[config.mk]
export PLATFORM = asap7
export DESIGN_NAME = inst_dispatch
export DESIGN_NICKNAME = d
export VERILOG_FILES = /design/src/rtl/cnn_pkg.sv /design/src/rtl/inst_fifo.sv /design/src/rtl/inst_dispatch.sv
export SDC_FILE = /design/constraint.sdc
export NUM_CORES = 1
export LEC_CHECK = 0
export ABC_CLOCK_PERIOD_IN_PS = 750
export BUFFER_PORTS_ARGS = -buffer_cell BUFx2_ASAP7_75t_R
export CAP_MARGIN = 15
export CORE_MARGIN = 1
export CORE_UTILIZATION = 35
export CORNER = WC
export DETAILED_ROUTE_END_ITERATION = 8
export PLACE_DENSITY = 0.66
export RECOVER_POWER = 50
export SLEW_MARGIN = 20
export SYNTH_ARGS = -nofsm -noshare
export SYNTH_HDL_FRONTEND = slang
export SYNTH_HIERARCHICAL = 1
export SYNTH_MINIMUM_KEEP_SIZE = 0
export SYNTH_SLANG_ARGS = --single-unit
[constraint.sdc]
# times in ps, capacitances in fF
create_clock -name clock -period 750 [get_ports clock]
set_clock_uncertainty 15 [all_clocks]
set_input_delay 150 -clock clock [delete_from_list [all_inputs] [get_ports clock]]
set_output_delay 150 -clock clock [all_outputs]
set_load 0.5 [all_outputs]
[src/rtl/cnn_pkg.sv]
// ============================================================================
//  Module      : cnn_pkg
//  Description : Shared opcode/state encodings, instruction field positions
//                and status word layout for the CNN instruction dispatcher.
//  Revision    : 1.0 - initial release
// ============================================================================
`default_nettype none

package cnn_pkg;

    localparam int unsigned OP_MSB  = 31;
    localparam int unsigned OP_LSB  = 28;
    localparam int unsigned REG_MSB = 27;
    localparam int unsigned REG_LSB = 24;
    localparam int unsigned IMM_MSB = 23;
    localparam int unsigned IMM_LSB = 0;

    localparam int unsigned STAT_BUSY     = 0;
    localparam int unsigned STAT_HALTED   = 1;
    localparam int unsigned STAT_ERROR    = 2;
    localparam int unsigned STAT_OVERFLOW = 3;
    localparam int unsigned STAT_CNT_LSB  = 4;
    localparam int unsigned STAT_CNT_MSB  = 8;
    localparam int unsigned STAT_OP_LSB   = 12;
    localparam int unsigned STAT_OP_MSB   = 15;
    localparam int unsigned STAT_DONE_LSB = 16;
    localparam int unsigned STAT_DONE_MSB = 31;

    typedef enum logic [3:0] {
        OP_NOP   = 4'h0,
        OP_CONV  = 4'h1,
        OP_POOL  = 4'h2,
        OP_LOAD  = 4'h3,
        OP_STORE = 4'h4,
        OP_HALT  = 4'hF
    } opcode_e;

    typedef enum logic [2:0] {
        ST_IDLE   = 3'd0,
        ST_DECODE = 3'd1,
        ST_ISSUE  = 3'd2,
        ST_WAIT   = 3'd3,
        ST_HALTED = 3'd4,
        ST_ERR    = 3'd5
    } state_e;

    // Opcodes that are forwarded to the engine as a command.
    function automatic logic op_is_engine(input logic [3:0] op);
        return (op == OP_CONV) || (op == OP_POOL) ||
               (op == OP_LOAD) || (op == OP_STORE);
    endfunction

endpackage

`default_nettype wire

[src/rtl/inst_fifo.sv]
// ============================================================================
//  Module      : inst_fifo
//  Description : Power-of-two instruction queue with simultaneous push/pop.
//  Revision    : 1.0 - initial release
// ============================================================================
`default_nettype none

module inst_fifo #(
    parameter  int unsigned DEPTH = 4,
    parameter  int unsigned WIDTH = 32,
    localparam int unsigned AW    = $clog2(DEPTH),
    localparam int unsigned CW    = AW + 1
) (
    input  logic             clock,
    input  logic             reset,
    input  logic             push_i,
    input  logic             pop_i,
    input  logic [WIDTH-1:0] data_i,
    output logic [WIDTH-1:0] data_o,
    output logic             full_o,
    output logic             empty_o,
    output logic [CW-1:0]    count_o
);

    logic [WIDTH-1:0] mem_q [DEPTH];
    logic [AW-1:0]    wr_ptr_q, wr_ptr_d;
    logic [AW-1:0]    rd_ptr_q, rd_ptr_d;
    logic [CW-1:0]    count_q, count_d;
    logic             push_ok;
    logic             pop_ok;

    assign full_o  = (count_q == CW'(DEPTH));
    assign empty_o = (count_q == '0);
    assign pop_ok  = pop_i && !empty_o;
    // A full queue still accepts a word when the head leaves in the same cycle.
    assign push_ok = push_i && (!full_o || pop_ok);

    always_comb begin
        wr_ptr_d = wr_ptr_q;
        rd_ptr_d = rd_ptr_q;
        count_d  = count_q;
        if (push_ok) begin
            wr_ptr_d = wr_ptr_q + AW'(1);
        end
        if (pop_ok) begin
            rd_ptr_d = rd_ptr_q + AW'(1);
        end
        if (push_ok && !pop_ok) begin
            count_d = count_q + CW'(1);
        end else if (!push_ok && pop_ok) begin
            count_d = count_q - CW'(1);
        end
    end

    always_ff @(posedge clock or posedge reset) begin
        if (reset) begin
            wr_ptr_q <= '0;
            rd_ptr_q <= '0;
            count_q  <= '0;
        end else begin
            wr_ptr_q <= wr_ptr_d;
            rd_ptr_q <= rd_ptr_d;
            count_q  <= count_d;
        end
    end

    always_ff @(posedge clock) begin
        if (push_ok) begin
            mem_q[wr_ptr_q] <= data_i;
        end
    end

    assign data_o  = mem_q[rd_ptr_q];
    assign count_o = count_q;

endmodule

`default_nettype wire

[src/rtl/inst_dispatch.sv]
// ============================================================================
//  Module      : inst_dispatch
//  Description : Queues instruction words, decodes them and hands commands to
//                the CNN engine with a ready/done handshake.
//  Revision    : 1.0 - initial release
// ============================================================================
`default_nettype none

module inst_dispatch
    import cnn_pkg::*;
#(
    parameter int unsigned FIFO_DEPTH = 4
) (
    input  logic              clock,
    input  logic              reset,
    input  logic [31:0]       inst_i,
    input  logic              inst_val_i,
    input  logic [31:0]       conf_i,
    input  logic [15:0][31:0] gp_i,
    output logic [31:0]       stat_o,
    output logic              cmd_valid_o,
    input  logic              cmd_ready_i,
    output logic [3:0]        cmd_op_o,
    output logic [31:0]       cmd_opnd_o,
    output logic [23:0]       cmd_imm_o,
    input  logic              done_i
);

    localparam int unsigned CNT_W = $clog2(FIFO_DEPTH) + 1;

    state_e      state_q, state_d;
    logic [31:0] inst_q, inst_d;
    logic [31:0] opnd_q, opnd_d;
    logic [3:0]  last_op_q, last_op_d;
    logic [15:0] done_cnt_q, done_cnt_d;
    logic        ovf_q, ovf_d;
    logic        err_q, err_d;
    logic [31:0] stat_q, stat_d;
    logic        err_set;

    logic             fifo_push;
    logic             fifo_pop;
    logic [31:0]      fifo_head;
    logic             fifo_full;
    logic             fifo_empty;
    logic [CNT_W-1:0] fifo_count;
    logic [CNT_W-1:0] fifo_cnt_next;
    logic [3:0]       dec_op;
    logic             unused_conf;

    assign unused_conf = ^conf_i[31:2];
    assign dec_op      = inst_q[OP_MSB:OP_LSB];

    assign fifo_pop  = (state_q == ST_IDLE) && conf_i[0] && !fifo_empty;
    assign fifo_push = inst_val_i && (!fifo_full || fifo_pop);

    inst_fifo #(
        .DEPTH (FIFO_DEPTH),
        .WIDTH (32)
    ) u_fifo (
        .clock   (clock),
        .reset   (reset),
        .push_i  (fifo_push),
        .pop_i   (fifo_pop),
        .data_i  (inst_i),
        .data_o  (fifo_head),
        .full_o  (fifo_full),
        .empty_o (fifo_empty),
        .count_o (fifo_count)
    );

    // Occupancy after this edge, so the registered status is never a cycle stale.
    always_comb begin
        fifo_cnt_next = fifo_count;
        if (fifo_push && !fifo_pop) begin
            fifo_cnt_next = fifo_count + CNT_W'(1);
        end else if (!fifo_push && fifo_pop) begin
            fifo_cnt_next = fifo_count - CNT_W'(1);
        end
    end

    always_comb begin
        state_d    = state_q;
        inst_d     = inst_q;
        opnd_d     = opnd_q;
        last_op_d  = last_op_q;
        done_cnt_d = done_cnt_q;
        err_set    = 1'b0;
        case (state_q)
            ST_IDLE: begin
                if (fifo_pop) begin
                    inst_d  = fifo_head;
                    state_d = ST_DECODE;
                end
            end
            ST_DECODE: begin
                opnd_d    = gp_i[inst_q[REG_MSB:REG_LSB]];
                last_op_d = dec_op;
                if (dec_op == OP_NOP) begin
                    state_d    = ST_IDLE;
                    done_cnt_d = done_cnt_q + 16'd1;
                end else if (dec_op == OP_HALT) begin
                    state_d = ST_HALTED;
                end else if (op_is_engine(dec_op)) begin
                    state_d = ST_ISSUE;
                end else begin
                    state_d = ST_ERR;
                    err_set = 1'b1;
                end
            end
            ST_ISSUE: begin
                if (cmd_ready_i) begin
                    state_d = ST_WAIT;
                end
            end
            ST_WAIT: begin
                if (done_i) begin
                    state_d    = ST_IDLE;
                    done_cnt_d = done_cnt_q + 16'd1;
                end
            end
            ST_HALTED: begin
                if (!conf_i[0]) begin
                    state_d = ST_IDLE;
                end
            end
            ST_ERR: begin
                if (conf_i[1]) begin
                    state_d = ST_IDLE;
                end
            end
            default: begin
                state_d = ST_IDLE;
            end
        endcase
    end

    // Sticky flags: a set in the same cycle as a clear request takes priority.
    always_comb begin
        ovf_d = (inst_val_i && !fifo_push) || (ovf_q && !conf_i[1]);
        err_d = err_set || (err_q && !conf_i[1]);
    end

    always_comb begin
        stat_d                              = '0;
        stat_d[STAT_BUSY]                   = (state_d != ST_IDLE);
        stat_d[STAT_HALTED]                 = (state_d == ST_HALTED);
        stat_d[STAT_ERROR]                  = err_d;
        stat_d[STAT_OVERFLOW]               = ovf_d;
        stat_d[STAT_CNT_MSB:STAT_CNT_LSB]   = 5'(fifo_cnt_next);
        stat_d[STAT_OP_MSB:STAT_OP_LSB]     = last_op_d;
        stat_d[STAT_DONE_MSB:STAT_DONE_LSB] = done_cnt_d;
    end

    always_ff @(posedge clock or posedge reset) begin
        if (reset) begin
            state_q    <= ST_IDLE;
            inst_q     <= '0;
            opnd_q     <= '0;
            last_op_q  <= '0;
            done_cnt_q <= '0;
            ovf_q      <= 1'b0;
            err_q      <= 1'b0;
            stat_q     <= '0;
        end else begin
            state_q    <= state_d;
            inst_q     <= inst_d;
            opnd_q     <= opnd_d;
            last_op_q  <= last_op_d;
            done_cnt_q <= done_cnt_d;
            ovf_q      <= ovf_d;
            err_q      <= err_d;
            stat_q     <= stat_d;
        end
    end

    assign stat_o      = stat_q;
    assign cmd_valid_o = (state_q == ST_ISSUE);
    assign cmd_op_o    = inst_q[OP_MSB:OP_LSB];
    assign cmd_imm_o   = inst_q[IMM_MSB:IMM_LSB];
    assign cmd_opnd_o  = opnd_q;

endmodule

`default_nettype wire

==> results.json, run 1 <==
{
  "grt_max_degree": 86,
  "antenna_cells": 0,
  "cts_root_buf": "BUFx8",
  "synth-xor-area-share_pct": 1.46,
  "cts_tree": "done",
  "synth_ff_type": "DFFHQNx1",
  "drv_slew": 131,
  "tns_ps": 0,
  "power_density_nw_per_um2": 7340,
  "drv_cap": 1,
  "crit_type": "register to register",
  "fin_crit_sh_pct": 89.6,
  "clock-sinks": 229,
  "status": "finished with violations",
  "finalPower_uw": 2120,
  "reg2reg_to": "u_fifo/mem_q[3][14]",
  "first_pass_iters": 4,
  "worstPathCellList": "AND4x1 > NAND2x1 > INVx1 > OR2x2 > OA211x2 > BUFx2 > AND3x1 > AO21x2",
  "switchingPower_uw": 839,
  "violations": "capacitance limit, slew limit",
  "die_area_um2": 779,
  "grt_pass1_wl_um": 11500,
  "wl_um": 8240,
  "reg2reg_slack_ps": 78,
  "h-tree-depth": 1,
  "rows": 95,
  "slew-limit-headroom_pct": -119,
  "grt_pass1_vias": 19300,
  "hold_violations": 0,
  "finalNonFillerCells": 2860,
  "p_sw_share_pct": 39.6,
  "syn_avg_cell_area_um2": 0.117,
  "slowest_stage": "DFFASRHQNx1",
  "layout.nets": 3193,
  "routedWlPerCell_um": 2.88,
  "fillers": 3422,
  "syn_area_um2": 235,
  "via_per_inst": 7.38,
  "ys_seq_area_share_pct": 32.2,
  "layout_common_cells": "656 x BUFx2, 461 x NAND2x1, 300 x INVx1",
  "synth_fa_ha_area_share_pct": 0,
  "clock_power_share_pct": 11.5,
  "route.layer.m2.wl_um": 2650,
  "cts_inserted_buffers": 16,
  "combPwrFrac_pct": 60.2,
  "post-cts-setup-buffers": 0,
  "synthDistinctLibCells": 38,
  "coreArea_um2": 663,
  "port_buffers": 638,
  "drt_iter0_drc": 586,
  "setup_violations": 0,
  "clockBufferDepth": 3,
  "area_growth_pct": 22.8,
  "ir_worst_vdd_mv": 2.30,
  "min_path_type": "input pin to async pin",
  "endpoint_kind": "register",
  "grt_setup_unrepaired": "no",
  "worst-path-max-fanout": 36,
  "layout_commonest_cell": "BUFx2",
  "fp.dieH_um": 27.9,
  "p_seq_share_pct": 28.4,
  "grt-ovfl-total": 0,
  "worstReg2RegStart": "state_q[2]",
  "gp_routability_congestion": 0.664,
  "synth_compound_area_share_pct": 27.8,
  "final_antenna_net_count": 0,
  "synth_comb_area_leader": "compound AO/OA/AOI/OAI gates",
  "p_int_uw": 1280,
  "synth_warnings": 33,
  "worst_r2r_path_depth": 8,
  "tightest_slew_ps": 702,
  "dp_cells": 2830,
  "yosys.area.top_type": "NAND2x1",
  "synthArstFlopShare_pct": 44.1,
  "post-route-util_pct": 43.5,
  "critPathMaxStageDelay_ps": 135,
  "vias": 21100,
  "clock.fmax_mhz": 1490,
  "crit_path_start": "state_q[2]",
  "ios": 674,
  "dpl.hpwl_um": 6470,
  "drc": 0,
  "min_period_ps": 672,
  "start_util_pct": 35.4,
  "dr_wl_m3_um": 3820,
  "drive_gt1_share_pct": 43.7,
  "startpoint_type": "register",
  "cp-endpoint": "u_fifo/mem_q[3][14]",
  "crit_required_ps": 834,
  "ys_ff_latch": 229,
  "track_usage_pct": 11.9,
  "crit_arrival_ps": 756,
  "clock_latency_ps": 126,
  "hold_buffers": 0,
  "wl_m4_um": 1120,
  "clk_pin_slew_ps": 23,
  "synth_top_area_share_pct": 17.2,
  "synth_cells": 2009,
  "leakage_uw": 2.96,
  "yosys.area_share.simple_pct": 25.8,
  "yosys-top-cells-area": "NAND2x1 17%, DFFASRHQNx1 16%, DFFHQNx1 16%, OA211x2 8.2%, INVx1 5.6%",
  "cts_resized": 0,
  "die_w_um": 27.9
}
layer usage:
| layer | GRT usage [%] | vias up | part of all wire (%) |
|---|---|---|---|
| M6 | 0.0161 | 2 | 0 |
| M7 | 0.0868 | - | 0.085 |
| M1 | - | 7816 | - |
| M4 | 4.86 | 432 | 14 |
| M2 | 24.3 | 11300 | 32 |
| M5 | 4.84 | 2 | 7.8 |
| M3 | 24.4 | 1590 | 46 |
synth_stat cells, types with 2 or more instances:
| library cell | count |
|---|---|
| AND2x2 | 9 |
| AND3x1 | 71 |
| AND4x1 | 5 |
| AO21x1 | 134 |
| AO21x2 | 60 |
| AO32x1 | 2 |
| AO33x2 | 64 |
| AOI21x1 | 2 |
| AOI221x1 | 32 |
| BUFx2 | 142 |
| BUFx3 | 31 |
| BUFx4f | 9 |
| BUFx6f | 17 |
| DFFASRHQNx1 | 101 |
| DFFHQNx1 | 128 |
| INVx1 | 300 |
| INVx3 | 2 |
| NAND2x1 | 461 |
| NAND2x2 | 2 |
| NOR2x1 | 70 |
| OA211x2 | 165 |
| OA21x2 | 107 |
| OAI21x1 | 3 |
| OR2x2 | 3 |
| OR3x1 | 13 |
| OR4x1 | 39 |
| OR4x2 | 4 |
| OR5x1 | 3 |
| TIEHIx1 | 2 |
| XNOR2x1 | 4 |
| XNOR2x2 | 17 |
worst min path at each step:
stage,from,end,slack (ps),cells after the start
2_1_floorplan,done_cnt_q[10],done_cnt_q[10],74,1
3_3_place_gp,done_cnt_q[10],done_cnt_q[10],78,1
3_5_place_dp,cmd_opnd_o[29],cmd_opnd_o[29],78,1
4_1_cts,reset,u_fifo/count_o[2],32,2
5_1_grt,reset,u_fifo/count_o[2],29,2
6_report,reset,u_fifo/wr_ptr_q[1],32,2
cell families after synthesis:
logic type	after synthesis
AND/OR/NAND/NOR	681
AO/OA/AOI/OAI	573
buffers and inverters	502
flip-flops	229
XOR/XNOR	21
other	3
worst max-delay path, delay by kind of cell, from the launching register on:
kind            cells  cell delay, ps
compound gates      2              87
buf+inv             2             166
flops               1             135
simple gates        4             225
through the flow:
step	hold WS [ps]	area, um^2	worst slack [ps]
after CTS	31.7	288	109
after detailed placement	78.3	281	88.4
final	32.4	289	77.6
after floorplan	74.0	240	98.2
after global routing	29.3	289	59.0
after global placement	78.3	280	94.8
power groups by stage:
stage | Combinational (uW) | Clock [uW] | Sequential (uW)
floorplan | 1080 | 0 | 594
global placement | 1240 | 0 | 607
detailed placement | 1260 | 0 | 609
CTS | 1260 | 247 | 601
global route | 1330 | 256 | 609
finish | 1280 | 243 | 601
registers in the layout, summed over array words and instances, names as in the netlist:
name / cells
u_fifo/mem_q: 128
cmd_opnd_o: 32
inst_q: 32
done_cnt_q: 15
stat_o: 9
last_op_q: 3
state_q: 3
u_fifo/count_o: 3
u_fifo/rd_ptr_q: 2
u_fifo/wr_ptr_q: 2
area by class of cell:
class                      instances  area, um^2  share of cell area, %
multi-input combinational       1275         129                   44.8
sequential                       229        75.6                   26.2
timing repair buffer             681        51.4                   17.8
inverter                         303        13.4                   4.66
tap                              238        6.94                   2.40
clock buffer                      21        5.61                   1.94
tie                              106        4.64                   1.61
clock inverter                     7        1.74                  0.601
No activity file was read; power rests on OpenSTA's default activity.
==> inputs of run 2 (changes only) <==
- CORE_UTILIZATION: 35 -> 52
- GPL_TIMING_DRIVEN: not set -> 0
- PLACE_DENSITY: 0.66 -> 0.88
==> run 2 against run 1 <==
  * The run ends with slew limit unresolved
  * Combinational power grew 10%
  * Clock power up 4%
  * Worst hold slack got worse by 24 ps
  * Fmax shrank 7.1%
  * Highest routed layer is now M6
==> results.json, run 2 (synthesized netlist as in run 1, its figures left out) <==
{
  "worstPathCellList": "AND3x1 > BUFx2 > INVx1 > NAND2x1 > BUFx2 > BUFx2 > AOI21x1 > BUFx6f > OA211x2 > BUFx6f > NAND2x2 > BUFx6f > AO21x2",
  "combPwrFrac_pct": 62.3,
  "leakage_uw": 3.17,
  "grt_pass1_vias": 21300,
  "drc": 0,
  "gp_routability_congestion": 0.700,
  "slowest_stage": "DFFASRHQNx1",
  "violations": "slew limit",
  "layout_common_cells": "792 x BUFx2, 461 x NAND2x1, 303 x INVx1",
  "setup_violations": 0,
  "crit_required_ps": 858,
  "cts_root_buf": "BUFx4",
  "worst-path-max-fanout": 10,
  "start_util_pct": 52.6,
  "clk_pin_slew_ps": 24,
  "grt-ovfl-total": 0,
  "p_int_uw": 1350,
  "die_area_um2": 541,
  "dp_cells": 2909,
  "holdWs_ps": 8.83,
  "hold_buffers": 0,
  "via_per_inst": 7.85,
  "route.layer.m2.wl_um": 2440,
  "dpl.hpwl_um": 7780,
  "clock-sinks": 229,
  "layout_commonest_cell": "BUFx2",
  "drv_cap": 0,
  "fillers": 2332,
  "vias": 23300,
  "crit_arrival_ps": 832,
  "clock_latency_ps": 151,
  "top_register": "u_fifo/mem_q",
  "grt_setup_unrepaired": "no",
  "power_density_nw_per_um2": 7550,
  "drive_gt1_share_pct": 47.3,
  "min_path_type": "input pin to async pin",
  "wl_m4_um": 1960,
  "rows": 78,
  "first_pass_iters": 4,
  "cts_inserted_buffers": 28,
  "h-tree-depth": 1,
  "p_seq_share_pct": 26.5,
  "routedWlPerCell_um": 3.16,
  "status": "finished with violations",
  "drv_slew": 28,
  "wl_um": 9360,
  "final_antenna_net_count": 0,
  "drt_iter0_drc": 599,
  "grt_pass1_wl_um": 12900,
  "layout.nets": 3367,
  "finalNonFillerCells": 2964,
  "coreArea_um2": 447,
  "cts_tree": "done",
  "die_w_um": 23.3,
  "ir_worst_vdd_mv": 2.58,
  "largest_register_ffs": 128,
  "ios": 674,
  "track_usage_pct": 19.8,
  "switchingPower_uw": 902,
  "port_buffers": 638,
  "crit_type": "register to register",
  "grt_max_degree": 31,
  "antenna_cells": 0,
  "endpoint_kind": "register",
  "area_growth_pct": 27.1,
  "clock.fmax_mhz": 1380,
  "startpoint_type": "register",
  "p_sw_share_pct": 40.0,
  "critPathMaxStageDelay_ps": 115,
  "clockBufferDepth": 3,
  "dr_wl_m3_um": 4200,
  "slew-limit-headroom_pct": -6.59,
  "clock_power_share_pct": 11.2,
  "tightest_slew_ps": 341,
  "fin_crit_sh_pct": 96.5,
  "hold_violations": 0,
  "fp.dieH_um": 23.3,
  "min_period_ps": 723
}
run 2: cell count changes in the layout (fill, tap and decap cells not counted), moves of 2 or more:
cell          before  now
BUFx2            656  792
BUFx8              3   26
BUFx3             11   30
BUFx4f             1   19
BUFx16f           15    0
BUFx6f             6   16
BUFx5              6    0
BUFx4              0    5
INVx1            300  303
INVx3              2    5
BUFx12f            2    0
CKINVDCx5p33       2    0
INVx5              2    0
run 2: routing by layer:
layer | vias up | share of wire [%] | track usage [%]
M1 | 8177 | - | -
M2 | 11900 | 26 | 37.1
M7 | - | 0 | 0
M6 | 0 | 0.19 | 0
M5 | 10 | 7.9 | 8.19
M4 | 582 | 21 | 13.4
M3 | 2590 | 45 | 38.9
run 2: through the flow:
| step | setup WS, ps | TNS [ps] | instance area (um^2) | power (uW) | utilization [%] |
|---|---|---|---|---|---|
| 2_1_floorplan | 98.2 | 0 | 240 | 1670 | - |
| 3_3_place_gp | -24.9 | -1615 | 291 | 1960 | 65.0 |
| 3_5_place_dp | 31.2 | 0 | 292 | 1980 | 65.2 |
| 4_1_cts | 17.3 | 0 | 299 | 2230 | 66.9 |
| 5_1_grt | 6.73 | 0 | 299 | 2310 | 66.8 |
| 6_report | 26.5 | 0 | 299 | 2250 | 66.8 |
run 2: worst paths after layout:
kind | start | to | slack, ps | cells after the start
setup / recovery | u_fifo/count_o[1] | u_fifo/mem_q[3][17] | 27 | 13
hold / removal | reset | u_fifo/count_o[0] | 9 | 2
setup reg to reg | u_fifo/count_o[1] | u_fifo/mem_q[3][17] | 27 | 13
hold reg to reg | cmd_opnd_o[2] | cmd_opnd_o[2] | 83 | 1
max in group asynchronous | reset | cmd_opnd_o[14] | 303 | 4
min in group clock | inst_i[14] | u_fifo/mem_q[0][14] | 25 | 2
run 2: critical path: cells and delay by family, from the launching register on:
family	cells	cell delay [ps]
flops	1	115
buf+inv	7	310
simple gates	3	118
compound gates	3	131
run 2: area by class of cell:
type	instances	area (um^2)	share of cell area, %
plain buffers	199	16.5	5.53
clock buffers	47	7.39	2.48
clock inverters	5	0.306	0.103
inverters	303	13.3	4.46
multi-input cells	1275	129	43.3
flip-flops and latches	229	75.6	25.3
well taps	156	4.55	1.52
tie cells	106	4.64	1.55
repair buffers	644	46.9	15.7
run 2: what timing repair did:
item,CTS,global route
setup endpoints to repair,0,38
gates resized for setup,0,0
setup buffers,0,3
run 2: power groups by stage:
stage / Combinational, uW / Clock (uW) / Sequential, uW
4_1_cts: 1380 / 251 / 596
3_5_place_dp: 1370 / 0 / 604
3_3_place_gp: 1350 / 0 / 602
6_report: 1410 / 252 / 597
2_1_floorplan: 1080 / 0 / 594
5_1_grt: 1440 / 261 / 603
==> inputs of run 3 (changes only) <==
- GPL_TIMING_DRIVEN: 0 -> 1
==> run 3 against run 2 <==
  * The flow now finishes without violations
  * Worst hold slack better by 11 ps
  * Cell count fell by 5.4%
  * Global-route usage is 2.5 points lower
  * Critical endpoint is now u_fifo/mem_q[3][3]
  * Die area unchanged
  * Final area decreased by 4.0%
==> results.json, run 3 (synthesized netlist as in run 1, its figures left out) <==
{
  "status": "complete, no violations",
  "path_delay_family": "simple AND/OR/NAND/NOR gates",
  "layout_commonest_cell": "BUFx2",
  "first_pass_iters": 4,
  "dp_slack_ps": 106,
  "layout.nets": 3206,
  "dr_wl_m3_um": 3590,
  "combPwrFrac_pct": 60.3,
  "fillers": 2272,
  "drc": 0,
  "critPathMaxStageDelay_ps": 137,
  "min_period_ps": 632,
  "grt-ovfl-total": 0,
  "min_path_type": "input pin to register",
  "leakage_uw": 2.97,
  "tns_ps": 0,
  "clockBufferDepth": 3,
  "clock_power_share_pct": 11.4,
  "track_usage_pct": 17.3,
  "worstReg2RegStart": "state_q[2]",
  "drv_cap": 0,
  "dpl.hpwl_um": 6380,
  "reg2reg_slack_ps": 118,
  "post-cts-setup-buffers": 0,
  "p_seq_share_pct": 28.3,
  "hold_end": "u_fifo/mem_q[0][12]",
  "cts_inserted_buffers": 28,
  "grt_pass1_wl_um": 11500,
  "slowest_stage": "DFFASRHQNx1",
  "clock-sinks": 229,
  "h-tree-depth": 1,
  "wl_m4_um": 1610,
  "cts_root_buf": "BUFx4",
  "worst_r2r_path_depth": 8,
  "vias": 21700,
  "p_int_uw": 1280,
  "drv_slew": 0,
  "p_sw_share_pct": 39.2,
  "gp_routability_congestion": 0.655,
  "fin_crit_sh_pct": 84.3,
  "antenna_cells": 0,
  "start_util_pct": 52.6,
  "switchingPower_uw": 828,
  "drt_iter0_drc": 719,
  "power_density_nw_per_um2": 7380,
  "cts_resized": 0,
  "grt_pass1_vias": 19600,
  "via_per_inst": 7.73,
  "clk_pin_slew_ps": 25,
  "worst_slack_ps": 118,
  "rows": 78,
  "fin_area_um2": 287,
  "clock.fmax_mhz": 1580,
  "largest_register_ffs": 128,
  "route.layer.m2.wl_um": 2360,
  "routedWlPerCell_um": 2.91,
  "crit_type": "register to register",
  "wl_um": 8150,
  "coreArea_um2": 447,
  "tightest_slew_ps": 264,
  "die_w_um": 23.3,
  "endpoint_kind": "register",
  "final_antenna_net_count": 0,
  "worst-path-max-fanout": 41,
  "holdWs_ps": 19.7,
  "worstHoldStart": "inst_i[12]",
  "hold_depth": 2,
  "ios": 674,
  "layout_common_cells": "663 x BUFx2, 461 x NAND2x1, 299 x INVx1",
  "ir_worst_vdd_mv": 3.32,
  "hold_buffers": 0,
  "critPathBufInv": 2,
  "crit_arrival_ps": 741,
  "finalPower_uw": 2120,
  "crit_required_ps": 859,
  "port_buffers": 638,
  "setup_violations": 0,
  "reg2reg_to": "u_fifo/mem_q[3][3]",
  "hold_violations": 0,
  "fp.dieH_um": 23.3,
  "startpoint_type": "register",
  "cts_tree": "done",
  "grt_setup_unrepaired": "no",
  "clock_latency_ps": 153,
  "placed_cell_area_um2": 278,
  "drive_gt1_share_pct": 44.2,
  "die_area_um2": 541,
  "grt_max_degree": 105,
  "slew-limit-headroom_pct": 17.5,
  "area_growth_pct": 22.0,
  "worstPathCellList": "AND4x1 > NAND2x1 > INVx1 > OR2x2 > OA211x2 > BUFx3 > AND3x1 > AO21x2",
  "top_register": "u_fifo/mem_q"
}
==> run 3: cell type report <==
class	count	area (um^2)	area share [%]
timing repair buffer	682	51.6	18.0
clock buffer	47	7.01	2.45
tie	106	4.64	1.62
sequential	229	75.6	26.4
tap	156	4.55	1.59
clock inverter	5	0.365	0.127
multi-input combinational	1275	129	45.1
inverter	303	13.5	4.69
==> run 3: worst register-to-register path, delay by kind of cell, from the launching register on <==
family | cells | stage delay, ps
AND/OR/NAND/NOR | 4 | 227
AO/OA/AOI/OAI | 2 | 85
buffers and inverters | 2 | 146
flip-flops | 1 | 137
==> run 3: power groups by stage <==
stage	Combinational [uW]	Sequential (uW)	Clock (uW)
3_3_place_gp	1220	602	0
3_5_place_dp	1240	605	0
5_1_grt	1320	605	252
4_1_cts	1250	597	242
6_report	1280	598	241
2_1_floorplan	1080	594	0
==> run 3: routing by layer <==
metal	vias up	GRT usage, %	part of all wire (%)
M5	2	6.34	7.1
M4	474	10.9	20
M6	0	0	0.012
M2	11100	35.3	29
M7	-	0	0
M1	7854	-	-
M3	2206	32.8	44
==> run 3: worst max-delay path by stage <==
| stage | startpoint | end | slack (ps) | depth (start not counted) |
|---|---|---|---|---|
| after floorplan | u_fifo/count_o[0] | u_fifo/mem_q[2][10] | 98 | 14 |
| after global placement | conf_i[0] | u_fifo/mem_q[0][15] | 112 | 9 |
| after detailed placement | conf_i[0] | u_fifo/mem_q[0][26] | 106 | 9 |
| after CTS | state_q[2] | u_fifo/mem_q[0][26] | 126 | 8 |
| after global routing | inst_q[25] | cmd_opnd_o[19] | 99 | 6 |
| final | state_q[2] | u_fifo/mem_q[3][3] | 118 | 8 |
==> run 3: metrics by stage <==
step / utilization, % / cells
6_report: 64.1 / 2803
5_1_grt: 64.1 / 2803
4_1_cts: 63.8 / 2794
3_5_place_dp: 62.1 / 2742
3_3_place_gp: 62.1 / 2742
2_1_floorplan: - / 2112
